[config.mk]
export PLATFORM = asap7
export DESIGN_NAME = pu_mc
export DESIGN_NICKNAME = d
export VERILOG_FILES = /design/src/rtl/pu_mc.sv
export SDC_FILE = /design/constraint.sdc
export NUM_CORES = 1
export LEC_CHECK = 0
export BUFFER_PORTS_ARGS = -buffer_cell BUFx2_ASAP7_75t_R
export CAP_MARGIN = 20
export CORE_MARGIN = 1.5
export CORE_UTILIZATION = 35
export CORNER = TC
export CTS_CLUSTER_DIAMETER = 8
export DETAILED_ROUTE_END_ITERATION = 8
export PLACE_DENSITY = 0.56
export SLEW_MARGIN = 15
export SYNTH_ARGS = -nofsm -noshare
export SYNTH_HDL_FRONTEND = slang
export SYNTH_SLANG_ARGS = --single-unit
[constraint.sdc]
# times in ps, capacitances in fF
create_clock -name clk -period 550 [get_ports clk]
set_input_delay 82.5 -clock clk [delete_from_list [all_inputs] [get_ports clk]]
set_output_delay 82.5 -clock clk [all_outputs]
set_load 10 [all_outputs]
[src/rtl/pu_mc.sv]
// pu_mc -- small multi-cycle processor core with separate instruction and
// data memory handshakes and an 8-entry register file (r0 hard-wired to 0).
// Optional feature: define PU_MC_MUL_EN to make op 5 an unsigned MUL;
// without it op 5 behaves as a NOP and no multiplier is built.
module pu_mc #(
  parameter int WIDTH = 16,
  parameter int PCW   = 8,
  parameter int DAW   = 8
) (
  input  logic             clk,
  input  logic             rst,
  output logic             imem_req,
  output logic [PCW-1:0]   imem_addr,
  input  logic             imem_ack,
  input  logic [15:0]      imem_rdata,
  output logic             dmem_req,
  output logic             dmem_we,
  output logic [DAW-1:0]   dmem_addr,
  output logic [WIDTH-1:0] dmem_wdata,
  input  logic             dmem_ack,
  input  logic [WIDTH-1:0] dmem_rdata,
  output logic             we,
  output logic [WIDTH-1:0] rwd,
  output logic             halt
);

  typedef enum logic [2:0] {
    FETCH  = 3'd0,
    DECODE = 3'd1,
    EXEC   = 3'd2,
    MEM    = 3'd3,
    WB     = 3'd4,
    HALT   = 3'd5
  } state_e;

  localparam logic [3:0] OP_ADD  = 4'd0;
  localparam logic [3:0] OP_SUB  = 4'd1;
  localparam logic [3:0] OP_AND  = 4'd2;
  localparam logic [3:0] OP_OR   = 4'd3;
  localparam logic [3:0] OP_XOR  = 4'd4;
  localparam logic [3:0] OP_MUL  = 4'd5;
  localparam logic [3:0] OP_LI   = 4'd6;
  localparam logic [3:0] OP_LD   = 4'd7;
  localparam logic [3:0] OP_ST   = 4'd8;
  localparam logic [3:0] OP_JMP  = 4'd9;
  localparam logic [3:0] OP_BZ   = 4'd10;
  localparam logic [3:0] OP_HALT = 4'd15;

  state_e           state_q, state_d;
  logic [PCW-1:0]   pc_q, pc_d;
  logic [15:0]      ir_q, ir_d;
  logic [WIDTH-1:0] opA_q, opA_d;
  logic [WIDTH-1:0] opB_q, opB_d;
  logic [WIDTH-1:0] opD_q, opD_d;
  logic [WIDTH-1:0] result_q, result_d;
  logic [WIDTH-1:0] regFile_q [8];

  logic [3:0]       op;
  logic [2:0]       rd, ra, rb;
  logic [8:0]       imm9;
  logic [WIDTH-1:0] immW;
  logic [PCW-1:0]   immPc;
  logic [PCW-1:0]   pcInc;

  assign op    = ir_q[15:12];
  assign rd    = ir_q[11:9];
  assign ra    = ir_q[8:6];
  assign rb    = ir_q[5:3];
  assign imm9  = ir_q[8:0];
  assign immW  = WIDTH'($signed(imm9));
  assign immPc = PCW'($signed(imm9));
  assign pcInc = pc_q + PCW'(1);

  // State and datapath registers; reset abandons any access in flight
  always_ff @(posedge clk) begin
    if (!rst) begin
      state_q  <= FETCH;
      pc_q     <= '0;
      ir_q     <= '0;
      opA_q    <= '0;
      opB_q    <= '0;
      opD_q    <= '0;
      result_q <= '0;
    end else begin
      state_q  <= state_d;
      pc_q     <= pc_d;
      ir_q     <= ir_d;
      opA_q    <= opA_d;
      opB_q    <= opB_d;
      opD_q    <= opD_d;
      result_q <= result_d;
    end
  end

  // Register file: written only in WB, writes to r0 dropped so it always reads 0
  always_ff @(posedge clk) begin
    if (!rst) begin
      for (int i = 0; i < 8; i++) begin
        regFile_q[i] <= '0;
      end
    end else if (state_q == WB && rd != 3'd0) begin
      regFile_q[rd] <= result_q;
    end
  end

  // Next-state logic: sequence each instruction through the FSM
  always_comb begin
    state_d  = state_q;
    pc_d     = pc_q;
    ir_d     = ir_q;
    opA_d    = opA_q;
    opB_d    = opB_q;
    opD_d    = opD_q;
    result_d = result_q;
    case (state_q)
      FETCH: begin
        if (imem_ack) begin
          ir_d    = imem_rdata;
          state_d = DECODE;
        end
      end
      DECODE: begin
        opA_d   = regFile_q[ra];
        opB_d   = regFile_q[rb];
        opD_d   = regFile_q[rd];
        state_d = EXEC;
      end
      EXEC: begin
        pc_d    = pcInc;
        state_d = FETCH;
        case (op)
          OP_ADD: begin result_d = opA_q + opB_q; state_d = WB; end
          OP_SUB: begin result_d = opA_q - opB_q; state_d = WB; end
          OP_AND: begin result_d = opA_q & opB_q; state_d = WB; end
          OP_OR:  begin result_d = opA_q | opB_q; state_d = WB; end
          OP_XOR: begin result_d = opA_q ^ opB_q; state_d = WB; end
`ifdef PU_MC_MUL_EN
          OP_MUL: begin result_d = opA_q * opB_q; state_d = WB; end
`endif
          OP_LI:  begin result_d = immW; state_d = WB; end
          OP_LD:  state_d = MEM;
          OP_ST:  state_d = MEM;
          OP_JMP: pc_d = PCW'(imm9);
          OP_BZ: begin
            if (opD_q == '0) begin
              pc_d = pcInc + immPc;
            end
          end
          OP_HALT: state_d = HALT;
          default: state_d = FETCH;
        endcase
      end
      MEM: begin
        if (dmem_ack) begin
          if (op == OP_LD) begin
            result_d = dmem_rdata;
            state_d  = WB;
          end else begin
            state_d  = FETCH;
          end
        end
      end
      WB:      state_d = FETCH;
      HALT:    state_d = HALT;
      default: state_d = FETCH;
    endcase
  end

  // Output decode: every request and strobe is a pure function of the state
  always_comb begin
    imem_req   = 1'b0;
    dmem_req   = 1'b0;
    dmem_we    = 1'b0;
    dmem_addr  = '0;
    dmem_wdata = '0;
    we         = 1'b0;
    rwd        = '0;
    halt       = 1'b0;
    case (state_q)
      FETCH: imem_req = 1'b1;
      MEM: begin
        dmem_req  = 1'b1;
        dmem_addr = opA_q[DAW-1:0];
        if (op == OP_ST) begin
          dmem_we    = 1'b1;
          dmem_wdata = opD_q;
        end
      end
      WB: begin
        we  = 1'b1;
        rwd = result_q;
      end
      HALT:    halt = 1'b1;
      default: ;
    endcase
  end

  assign imem_addr = pc_q;

endmodule

## Word level (Yosys, flattened, before mapping)

Memories as Yosys holds them, arrays and structs flattened. A register that Yosys moved wholly into a read port is not among the register bits.
Index checks and enable logic that the tools add are counted.

- Add/subtract/negate cells: 4
- Reduce and logical (&&, ||, !) cells: 15
- Bitwise operators: 3
- Equality and inequality tests: 19
- Multiplexer cells: 28

Operators with widths:

| cell | count |
|---|---|
| $mux W16 | 6 |
| $pmux W16 S6 | 1 |
| $pmux W16 S2 | 1 |
| $add A16 B16 Y16 | 1 |
| $and A16 B16 Y16 | 1 |
| $eq A4 B4 Y1 const B | 4 |
| $logic_not A16 Y1 | 1 |
| $mux W8 | 2 |
| $or A16 B16 Y16 | 1 |
| $pmux W8 S2 | 1 |
| $reduce_or A16 Y1 | 1 |
| $sub A16 B16 Y16 | 1 |
| $xor A16 B16 Y16 | 1 |
| $pmux W3 S5 | 1 |
| $eq A4 B3 Y1 const B | 3 |
| $mux W3 | 4 |
| $mux W1 | 11 |
| $pmux W3 S3 | 1 |
| $add A8 B1 Y8 const B | 1 |
| $add A8 B8 Y8 | 1 |
| $eq A4 B2 Y1 const B | 2 |
| $ne A7 B1 Y1 const B | 1 |
| $eq A3 B2 Y1 const B | 2 |
| $eq A3 B3 Y1 const B | 2 |
| other kinds (13) | 18 |

- Memories kept: 1
- Bits in registers: 43
- Input port bits: 36
- RAM bits: 128
- Output and inout bits: 53
- Word-level logic and storage cells: 74

Memory list:

| name | words | bits a word | rd ports | clocked after memory_dff | write ports | line | RTL |
|---|---|---|---|---|---|---|---|
| regFile_q | 8 | 16 | 3 | 3 | 8 | 56 | `logic [WIDTH-1:0] regFile_q [8];` |

## Depth between registers and ports, before layout

Gate-level depths: netlist (run 1).

- Word-level depth: 7
- Depth in mapped cells: 13
- Mapped depth without buffers: 13

## Worst setup path after synthesis (run 1)

OpenSTA, ideal clock, no wires.

- Path type: register to register
- Start point: register pc_q[0], in the netlist imem_addr[0]
- End point: register pc_q[7], in the netlist imem_addr[7]
- Period minus slack after synthesis: 476.1 ps
- Buffers on the path: 0
- Arrival: 469.3 ps
- Stages on the path, launching flop included: 14
- Path slack: 73.9 ps
- Setup time: 6.8 ps
- Data required time: 543.2 ps
- Path through: DFFHQNx1 > INVx1 > AO21x1 > AND2x2 > FAx1 > INVx1 > MAJx2 > MAJx2 > MAJx2 > MAJx2 > XNOR2x1 > OA211x2 > OR3x1 > OA211x2

- Cells in the longest elaborated chain, start to end: 4

Ends and longest elaborated chain:

| item | line | RTL |
|---|---|---|
| start: declaration | 50 | `logic [PCW-1:0] pc_q, pc_d;` |
| start signal: assignment | 86 | `pc_q <= pc_d;` |
| $add A8 B1 Y8 * | 72 | `assign pcInc = pc_q + PCW'(1);` |
| $add A8 B8 Y8 | 146 | `pc_d = pcInc + immPc;` |
| $mux W8 | 145 | `if (opD_q == '0) begin` |
| $pmux W8 S2 * | 131 | `case (op)` |

Every way passes the cells marked *; elsewhere a longest branch is shown, timed or not.
A chain may end at the register's enable or synchronous reset.

## Worst setup path in the final report (run 1)

- Start point: register state_q[2]
- End point: output dmem_wdata[15]

- Cells in the longest elaborated chain, start to end: 2

Ends and longest elaborated chain:

| item | line | RTL |
|---|---|---|
| start: declaration | 49 | `state_e state_q, state_d;` |
| start signal: assignment | 85 | `state_q <= state_d;` |
| $eq A3 B2 Y1 | 179 | `case (state_q)` |
| $mux W16 | 179 |  |
| end: declaration | 19 | `output logic [WIDTH-1:0] dmem_wdata,` |

Every way passes these cells.

==> results.md, run 1 <==
* Synth warn at 1
* Crit-path leading delay family: simple AND/OR/NAND/NOR gates
* Die height at 27.7 um
* Post-synthesis sequential element count at approximately 200
* Router iterations before antenna repair at 4
* DR vias/cell at approximately 9
* CTS Buffer Depth at 3
* Setup-failing EPs final at 0
* Reg-to-Reg Start: imem_addr[0]$_SDFFE_PN0P_
* CP max FO at 14
* Chip width at 27.7 um
* Setup TNS at 0 ps
* M4 WL at 724 um
* Net Count, Synth at ~1800
* Reg2Reg Setup Slack at roughly 80 ps
* Critical path's largest stage delay at approximately 82 ps
* CP Launch Type: register
* Routed length on M2 at ~2600 um
* Cts hold-fix bufs at 0
* HPWL Detailed at ~4500 um
* Register area share after synthesis at 27.7%
* All-Layer GR Usage at under 10%
* Worst Hold Path EP: ir_q[4]$_SDFFE_PN0P_
* Slew Viols, Final at 0
* H-tree depth at 1
* Sink Count at just over 200
* Max Clock Skew at 9.17 ps
* FP Rows at 91
* Hold Path Depth at 2
* Clock transition at path regs at between 10 and 15 ps
* Nets@finish at between 1500 and 2000
* Resized cells post-CTS at 0
* Worst Path Arrival at between 400 and 500 ps
* Place WS at 83.1 ps
* Yosys top cell area share at between 20% and 30%
* CP Buf/Inv Count at 4
* Core Util, Final at between 30% and 40%
* Die ar. at 769 sq um
* First-pass GRT wire length at 9110 um
* Worst Reg2Reg Path Length in Cells at 13
* Lkg Pwr at approximately 220 nW
* CTS tree: done
* DR WL/cell at 3.24 um
* Req. time, crit path at about 470 ps
* DRC at 0
* Congestion Overflow GR at 0
* Synth top area cells: DFFHQNx1 (28%), OA211x2 (11%), OAI21x1 (6.9%)
* Status: finished clean
* Worst setup EP type: output pin
* Syn-to-layout area delta at 5.31%
* Worst VDD drop at about 3000 uV
* DR WL M3 at approximately 2800 um
* # IOs at 89
* R2r endpoint: imem_addr[7]$_SDFFE_PN0P_
* Setup CP Type: reg2out
* Placed Cells at between 1500 and 2000
* Slew @ Worst Pin at between 200 and 300 ps
* Period utilisation layout at 93.3%
* Fin worst setup slack at 36.8 ps
* Hold path start: imem_rdata[4]
* Achievable Freq at about 1900 MHz
* Largest area contributor in the synthesized netlist: DFFHQNx1
* Crit-path slowest cell: NAND2x1
* Share of cells above drive strength 1 at between 30% and 40%
* Largest net degree at the start of global routing at 91
* Post-route insts no fill at 1967
* Max_cap viols at 0
* Cts bufs inserted at 21
* Synth cell types at between 40 and 50
* PwrDens at ~6200 mW/mm^2
* Initial Utilization at 35.3%
* Critical-path cell list: INVx1, OR3x1, INVx1, BUFx3, NAND2x1, NOR2x1, BUFx2
* Rel. slew slack at around a fifth
* Placeable Area at 606 sq um
* Root Driver: BUFx8
* Crit path top cell by count: INVx1
* Placed Area at about 220 sq um
* 1st-iter DRT viols at ~390
* Design area at between 200 and 250 sq um
* Syn Area/Cell at 0.119 sq um
* Postcts setup bufs at 0
* Final ANT Viol Nets at 0
* N_diodes at 0
* HP Class: in2reg
* Buffers on Ports at 88
* Most common cell in the netlist: DFFHQNx1
* Detailed-route via count at 17500
* Final Hold Viols at 0
* Async SR Flop Fraction at 0%
* DRT Wirelength at around 6400 um
* Post-Syn Instances at around 1800
* Vias in the first global route at approximately 15000
* Most instantiated cells after synthesis: DFFHQNx1 (203), OA211x2 (193), BUFx2 (173)
* Clock latency on the worst-skew pair at roughly 90 ps
* Final min period at between 500 and 600 ps
* Unrepaired setup endpoints after global routing: no
* Post-Syn Area at about 210 sq um
* Post-synth top flop: DFFHQNx1
* RD Place Congestion at just under 0.6
[worst register-to-register path: stages (launching register included)]
cell and delay, ps:
DFFHQNx1 72, XOR2x2 41, INVx1 13, FAx1 26, FAx1 34, INVx1 27, MAJx2 36, MAJx2 34
MAJx2 31, MAJx2 30, XNOR2x1 25, OA211x2 35, OR3x1 27, OA211x2 35
[cells by family after synthesis]
family,after synthesis,share of synthesized area [%]
simple gates,598,25.1
fa+ha+maj,18,1.27
xor+xnor,48,3.62
buf+inv,299,8.60
flops,203,27.7
compound gates,633,33.8
[sequential cells by signal, summed over array words and instances, names as in the netlist]
register and cells:
ir_q 16, opA_q 16, state_q 3, regFile_q 112, opB_q 16, result_q 16
imem_addr 8, opD_q 16
[layout make-up]
| type | instances | area [sq um] |
|---|---|---|
| clock inverters | 12 | 1.90 |
| multi-input cells | 1297 | 136 |
| repair buffers | 128 | 10.1 |
| well taps | 182 | 5.31 |
| flip-flops and latches | 203 | 59.3 |
| inverters | 121 | 5.32 |
| clock buffers | 24 | 7.06 |
| fillers | 2884 | 381 |
[placed cells by master (no fill, tap or decap), drive strengths merged, types with 94 or more instances in the layout]
cell | synthesis | final
DFFHQN | 203 | 203
AO21 | 135 | 135
OAI21 | 127 | 127
OA211 | 193 | 193
NOR2 | 94 | 94
NAND2 | 142 | 142
AND2 | 101 | 101
OR3 | 168 | 168
INV | 121 | 130
BUF | 178 | 152
[through the flow]
step,total power [mW],hold slack [ps]
5_1_grt,1.44,17.6
3_3_place_gp,0.911,62.7
2_1_floorplan,0.864,61.3
4_1_cts,1.40,18.3
3_5_place_dp,0.913,62.6
6_report,1.40,22.0
[routing by layer]
metal  track usage, %  vias to the layer above  share of wire, %
M1                  -                     6308                 -
M2               24.8                     9760                41
M3               17.6                     1286                44
M4               2.55                      136                11
M5               1.58                        0               2.9
M6                  0                        0                 0
M7                  0                        -                 0
[worst max path at each step]
stage	slack, ps	to	start	cells past startpoint
2_1_floorplan	74	imem_addr[7]$_SDFFE_PN0P_	imem_addr[0]$_SDFFE_PN0P_	13
3_3_place_gp	84	imem_addr[7]$_SDFFE_PN0P_	imem_addr[0]$_SDFFE_PN0P_	13
3_5_place_dp	83	imem_addr[7]$_SDFFE_PN0P_	imem_addr[0]$_SDFFE_PN0P_	13
4_1_cts	29	dmem_wdata[15]	state_q[2]$_SDFFE_PN0P_	7
5_1_grt	18	dmem_wdata[15]	state_q[2]$_SDFFE_PN0P_	7
6_report	37	dmem_wdata[15]	state_q[2]$_SDFFE_PN0P_	7
[report_power, final]
part           leakage (nW)  internal (mW)  total, mW  switching, mW
sequential             44.9          0.459      0.481         0.0222
combinational           161          0.206      0.423          0.217
clock                  12.8          0.285      0.496          0.210
Power figures use the tool's default switching activity.
==> run 2, diff against run 1 <==
--- a/config.mk
+++ b/config.mk
@@ -12,7 +12,7 @@
 export CORNER = TC
 export CTS_CLUSTER_DIAMETER = 8
 export DETAILED_ROUTE_END_ITERATION = 8
-export PLACE_DENSITY = 0.56
+export PLACE_DENSITY = 0.58
 export SLEW_MARGIN = 15
 export SYNTH_ARGS = -nofsm -noshare
 export SYNTH_HDL_FRONTEND = slang
==> constraint.sdc (replaced) <==
# times in ps, capacitances in fF
create_clock -name clk -period 430 [get_ports clk]
set_input_delay 64.5 -clock clk [delete_from_list [all_inputs] [get_ports clk]]
set_output_delay 64.5 -clock clk [all_outputs]
set_load 10 [all_outputs]
==> run 2 against run 1 <==
Effect of this change:
- final cell count up 4.2%
- clock power up 46%
- sequential share of layout area down 1.2 points
- power up 36%
- critical path depth up 6
- register-to-register slack worse by 100 ps
- the flow now finishes with violations (setup timing)
- combinational power up 36%
- die area unchanged
==> results.md, run 2 (synthesis gave the netlist of run 1 again) <==
* Failing checks: setup timing
* Placeable Area at 606 sq um (unchanged)
* Routed length on M2 at 2570 um (-2.7%)
* CTS Buffer Depth at 3 (unchanged)
* N_diodes at 0 (unchanged)
* Initial Utilization at 35.3% (unchanged)
* Max Clock Skew at 10.8 ps (+1.68 ps)
* 1st-iter DRT viols at 393 (-0.25%)
* Router iterations before antenna repair at 4 (unchanged)
* HPWL Detailed at 4540 um (+1.9%)
* HP Class: in2reg
* # IOs at 89 (unchanged)
* Status: finished, violations left
* Placed Cells at 1989 (+3.0%)
* Placed Area at 222 sq um (+2.7%)
* Critical path's largest stage delay at 71 ps (-11 ps)
* Clock transition at path regs at 16 ps (about the same)
* H-tree depth at 1 (unchanged)
* Die ar. at 769 sq um (unchanged)
* Setup-failing EPs final at 2 (+2)
* DR WL/cell at 3.12 um (-3.6%)
* First-pass GRT wire length at 9220 um (+1.2%)
* Cts bufs inserted at 21 (unchanged)
* FP Rows at 91 (unchanged)
* Final min period at about 450 ps
* Buffers on Ports at 88 (unchanged)
* Worst VDD drop at 3250 uV (+8.3%)
* Detailed-route via count at 17800 (+1.5%)
* Congestion Overflow GR at 0 (unchanged)
* Achievable Freq at about 2200 MHz
* All-Layer GR Usage at 9.60% (+0.048 points)
* Period utilisation layout at 105%
* Critical-path cell list: XOR2x2, INVx2, FAx1, FAx1, INVx1, MAJx2, MAJx2, MAJx2, MAJx2, XNOR2x1, OA211x2, OR3x1, OA211x2
* Clock latency on the worst-skew pair at 96 ps (+5 ps)
* Max_cap viols at 0 (unchanged)
* Setup CP Type: reg2reg
* Rel. slew slack at 4.13% (-15 points)
* Die height at 27.7 um (unchanged)
* Largest net degree at the start of global routing at 85 (-6.6%)
* DR vias/cell at 8.66 (-2.6%)
* Post-route insts no fill at 2049 (+4.2%)
* Worst setup EP type: register
* WHS at 3.23 ps (-18.7 ps)
* CP max FO at 5 (-9)
* Design area at 237 sq um (+5.0%)
* Root Driver: BUFx8
* Crit-path slowest cell: DFFHQNx2
* CTS tree: done
* Nets@finish at 1893 (+4.4%)
* M4 WL at 710 um (-1.9%)
* DR WL M3 at 2960 um (+5.0%)
* Req. time, crit path at 512 ps (+45 ps)
* Slew @ Worst Pin at 307 ps (+48.1 ps)
* Vias in the first global route at 15100 (+3.5%)
* Commonest non-fill, non-tap cell in the layout: DFFHQNx1
* CP Launch Type: register
* PwrDens at 8050 mW/mm^2 (+30%)
* Lkg Pwr at 238 nW (+8.9%)
* Chip width at 27.7 um (unchanged)
* Power Total at 1.91 mW (+36%)
* Fin worst setup slack at -20.1 ps (-56.9 ps)
* DRT Wirelength at 6400 um (+0.41%)
* RD Place Congestion at 0.601 (+1.1%)
* Final ANT Viol Nets at 0 (unchanged)
* Core Util, Final at 39.0% (+1.9 points)
* Top reg by flops: regFile_q
* Slew Viols, Final at 0 (unchanged)
* Most frequent cells in the layout: DFFHQNx1 (199), OA211x2 (193), OR3x1 (168)
* Final Hold Viols at 0 (unchanged)
* Share of cells above drive strength 1 at 39.1% (+3.4 points)
* Max FFs per register at 112 (unchanged)
* Sink Count at 203 (unchanged)
* Crit path top cell by count: MAJx2
* Syn-to-layout area delta at 10.6%
* Worst Path Arrival at 532 ps (+101 ps)
* DRC at 0 (unchanged)
* Unrepaired setup endpoints after global routing: yes
[run 2: changes by cell type in the layout (fill, tap and decap cells not counted), moves of 3 or more]
cell	change
BUFx6f	+13
INVx3	-3
BUFx3	+64
INVx1	-6
INVx5	-3
INVx2	+5
CKINVDCx6p67	+3
[run 2: what timing repair did]
| action | 4_1_cts | 5_1_grt |
|---|---|---|
| hold buffers | 9 | 3 |
| hold endpoints to repair | 9 | 3 |
| cloned | 0 | 0 |
| resized for setup | 6 | 14 |
| pin swaps | 2 | 4 |
| endpoints found under the setup margin | 19 | 29 |
| setup buffers | 7 | 3 |
[run 2: final cells by class]
cell class | count | area [sq um]
inverter | 121 | 5.44
sequential | 203 | 59.3
tap | 182 | 5.31
clock inverter | 14 | 4.52
multi-input combinational | 1297 | 137
fill | 2922 | 370
timing repair buffer | 208 | 17.9
clock buffer | 24 | 7.38
[run 2: worst max-delay path, delay by kind of cell (launching register included)]
family | cells | cell delay (ps)
AND/OR/NAND/NOR | 1 | 27
adder cells (fa/ha/maj) | 6 | 179
flip-flops | 1 | 71
AO/OA/AOI/OAI | 2 | 69
XOR/XNOR | 2 | 60
buffers and inverters | 2 | 30
[run 2: power breakdown]
part | total [mW] | internal [mW] | switching, mW
Combinational | 0.577 | 0.282 | 0.294
Clock | 0.724 | 0.406 | 0.318
Sequential | 0.605 | 0.585 | 0.0198
Total | 1.91 | 1.27 | 0.632
[run 2: worst paths after layout]
kind                            slack [ps]  cells past startpoint                           from                       endpoint
worst max-delay path                   -20                     13      imem_addr[0]$_SDFFE_PN0P_      imem_addr[7]$_SDFFE_PN0P_
worst min-delay path                     3                      2                 imem_rdata[10]          ir_q[10]$_SDFFE_PN0P_
worst max register to register         -20                     13      imem_addr[0]$_SDFFE_PN0P_      imem_addr[7]$_SDFFE_PN0P_
worst min register to register          63                      2  regFile_q[7][8]$_SDFFCE_PN0P_  regFile_q[7][8]$_SDFFCE_PN0P_
[run 2: layer usage]
layer | vias to the layer above | share of wire, % | GRT usage, %
M3 | 1216 | 46 | 18.6
M1 | 6468 | - | -
M5 | 0 | 2.5 | 1.41
M7 | - | 0 | 0
M4 | 122 | 11 | 2.41
M6 | 0 | 0 | 0
M2 | 9944 | 40 | 24.2
[run 2: through the flow]
stage	setup WS, ps	TNS (ps)
floorplan	-9.15	-25.8
global placement	-15.9	-22.6
detailed placement	-18.7	-30.2
CTS	-15.3	-24.6
global route	-28.6	-53.3
finish	-20.1	-33.3
==> run 3, diff against run 2 <==
==> constraint.sdc (replaced) <==
# times in ps, capacitances in fF
create_clock -name clk -period 430 [get_ports clk]
set_input_delay 86 -clock clk [delete_from_list [all_inputs] [get_ports clk]]
set_output_delay 86 -clock clk [all_outputs]
set_load 10 [all_outputs]
==> run 3 against run 2 <==
Effect of this change:
- the run still ends with setup timing unresolved
- largest power group unchanged
- power down 2.4%
- non-clock buffer count down 5
- critical path type unchanged
- via count about the same
- setup slack gained 6.6 ps
==> results.md, run 3 (synthesis gave the netlist of run 1 again) <==
* Rel. slew slack at 25.1% (+21 points)
* Chip width at 27.7 um (unchanged)
* Design area at 236 sq um (-0.40%)
* CTS tree: done
* Final Hold Viols at 0 (unchanged)
* Clock latency on the worst-skew pair at 94 ps (-3 ps)
* Sink Count at 203 (unchanged)
* Setup-failing EPs final at 2 (unchanged)
* Slew @ Worst Pin at 240 ps (-67.1 ps)
* Final min period at 443 ps (-6.64 ps)
* DRC at 0 (unchanged)
* RD Place Congestion at 0.606 (+0.68%)
* DR WL M3 at 3000 um (+1.1%)
* Root Driver: BUFx8
* Max FFs per register at 112 (unchanged)
* CP max FO at 5 (unchanged)
* Detailed-route via count at 17800 (+0.090%)
* Nets@finish at 1889 (-0.21%)
* Max_cap viols at 0 (unchanged)
* # IOs at 89 (unchanged)
* Cts bufs inserted at 21 (unchanged)
* Power Total at 1.86 mW (-2.4%)
* Lkg Pwr at 239 nW (+0.65%)
* Die ar. at 769 sq um (unchanged)
* Cts hold-fix bufs at 0 (-9)
* PwrDens at 7890 mW/mm^2 (-2.0%)
* H-tree depth at 1 (unchanged)
* Status: finished, violations left
* WHS at 23.0 ps (+19.8 ps)
* HP Class: in2reg
* Most frequent cells in the layout: DFFHQNx1 (197), OA211x2 (193), OR3x1 (167)
* Placeable Area at 606 sq um (unchanged)
* Slew Viols, Final at 0 (unchanged)
* Fillers at 2883 (-1.3%)
* Syn-to-layout area delta at 10.1%
* Worst setup EP type: register
* Unrepaired setup endpoints after global routing: yes
* Router iterations before antenna repair at 4 (unchanged)
* N_diodes at 0 (unchanged)
* DR WL/cell at 3.19 um (+2.1%)
* Max Clock Skew at 10.3 ps (-0.528 ps)
* Achievable Freq at 2260 MHz (+1.5%)
* DRT Wirelength at 6520 um (+1.9%)
* 1st-iter DRT viols at 516 (+31%)
* Top reg by flops: regFile_q
* FP Rows at 91 (unchanged)
* HPWL Detailed at 4640 um (+2.2%)
* Failing checks: setup timing
* DR vias/cell at 8.69 (+0.33%)
* Clock transition at path regs at 14 ps (about the same)
* Final ANT Viol Nets at 0 (unchanged)
* Routed length on M2 at 2620 um (+2.1%)
* Worst Path Arrival at 525 ps (-7 ps)
* Congestion Overflow GR at 0 (unchanged)
* CP Launch Type: register
* All-Layer GR Usage at 9.74% (+0.15 points)
* First-pass GRT wire length at 9300 um (+0.88%)
* Core Util, Final at 38.9% (-0.16 points)
* Initial Utilization at 35.3% (unchanged)
* Vias in the first global route at 15000 (-0.81%)
* Period utilisation layout at 103% (-1.5 points)
* Req. time, crit path at 512 ps (about the same)
* Worst VDD drop at 3640 uV (+12%)
* Fin worst setup slack at -13.4 ps (+6.64 ps)
* Largest net degree at the start of global routing at 85 (unchanged)
* M4 WL at 774 um (+9.0%)
* CTS Buffer Depth at 3 (unchanged)
* Setup CP Type: reg2reg
* Buffers on Ports at 88 (unchanged)
* Share of cells above drive strength 1 at 39.3% (+0.16 points)
* Die height at 27.7 um (unchanged)
* Placed Area at 222 sq um (unchanged)
* Commonest non-fill, non-tap cell in the layout: DFFHQNx1
run 3: layout make-up:
cell class | instances | area, sq um | area share, %
Sequential cell | 203 | 59.3 | 25.1
Inverter | 121 | 5.48 | 2.33
Timing Repair Buffer | 203 | 18.2 | 7.72
Clock buffer | 22 | 6.74 | 2.86
Tap cell | 182 | 5.31 | 2.25
Multi-Input combinational cell | 1298 | 137 | 58.1
Clock inverter | 15 | 3.86 | 1.64
run 3: path summary, 6_finish.rpt:
kind	from	end	slack (ps)	depth (start not counted)
setup / recovery	imem_addr[0]$_SDFFE_PN0P_	imem_addr[7]$_SDFFE_PN0P_	-13	14
setup reg to reg	imem_addr[0]$_SDFFE_PN0P_	imem_addr[7]$_SDFFE_PN0P_	-13	14
hold reg to reg	regFile_q[6][0]$_SDFFCE_PN0P_	regFile_q[6][0]$_SDFFCE_PN0P_	63	2
hold / removal	imem_rdata[4]	ir_q[4]$_SDFFE_PN0P_	23	2
run 3: layer usage:
| metal | vias up | track usage, % | share of wire [%] |
|---|---|---|---|
| M1 | 6461 | - | - |
| M2 | 9910 | 24.9 | 40 |
| M3 | 1277 | 18.6 | 46 |
| M4 | 116 | 2.71 | 12 |
| M5 | 2 | 1.21 | 1.9 |
| M6 | 0 | 0 | 0 |
| M7 | - | 0 | 0 |
run 3: power by group:
part / leakage, nW / internal (mW) / total, mW / switching, mW
clock network: 13.9 / 0.369 / 0.677 / 0.308
logic: 180 / 0.280 / 0.575 / 0.294
registers: 45.0 / 0.586 / 0.608 / 0.0218
total: 239 / 1.24 / 1.86 / 0.624
run 3: repair_timing:
item,CTS,global route
setup buffers,9,7
endpoints found under the setup margin,41,34
gates resized for setup,24,34
pin swaps,3,1
gates cloned,1,1
run 3: through the flow:
step	std cells	setup WS [ps]	setup TNS, ps
floorplan	1799	-9.15	-25.8
global placement	1989	-22.6	-36.6
detailed placement	1989	-21.2	-35.0
CTS	2036	-17.8	-28.6
global route	2044	-20.0	-35.4
finish	2044	-13.4	-20.3
run 3: worst max-delay path, stage by stage (launching register included):
cell,delay [ps]
DFFHQNx2,68
BUFx3,26
INVx4,6
AO21x1,22
AND2x4,22
FAx1,22
INVx1,21
MAJx2,33
MAJx2,35
MAJx2,30
MAJx2,30
XNOR2x1,24
OA211x2,33
OR3x1,27
OA211x2,35
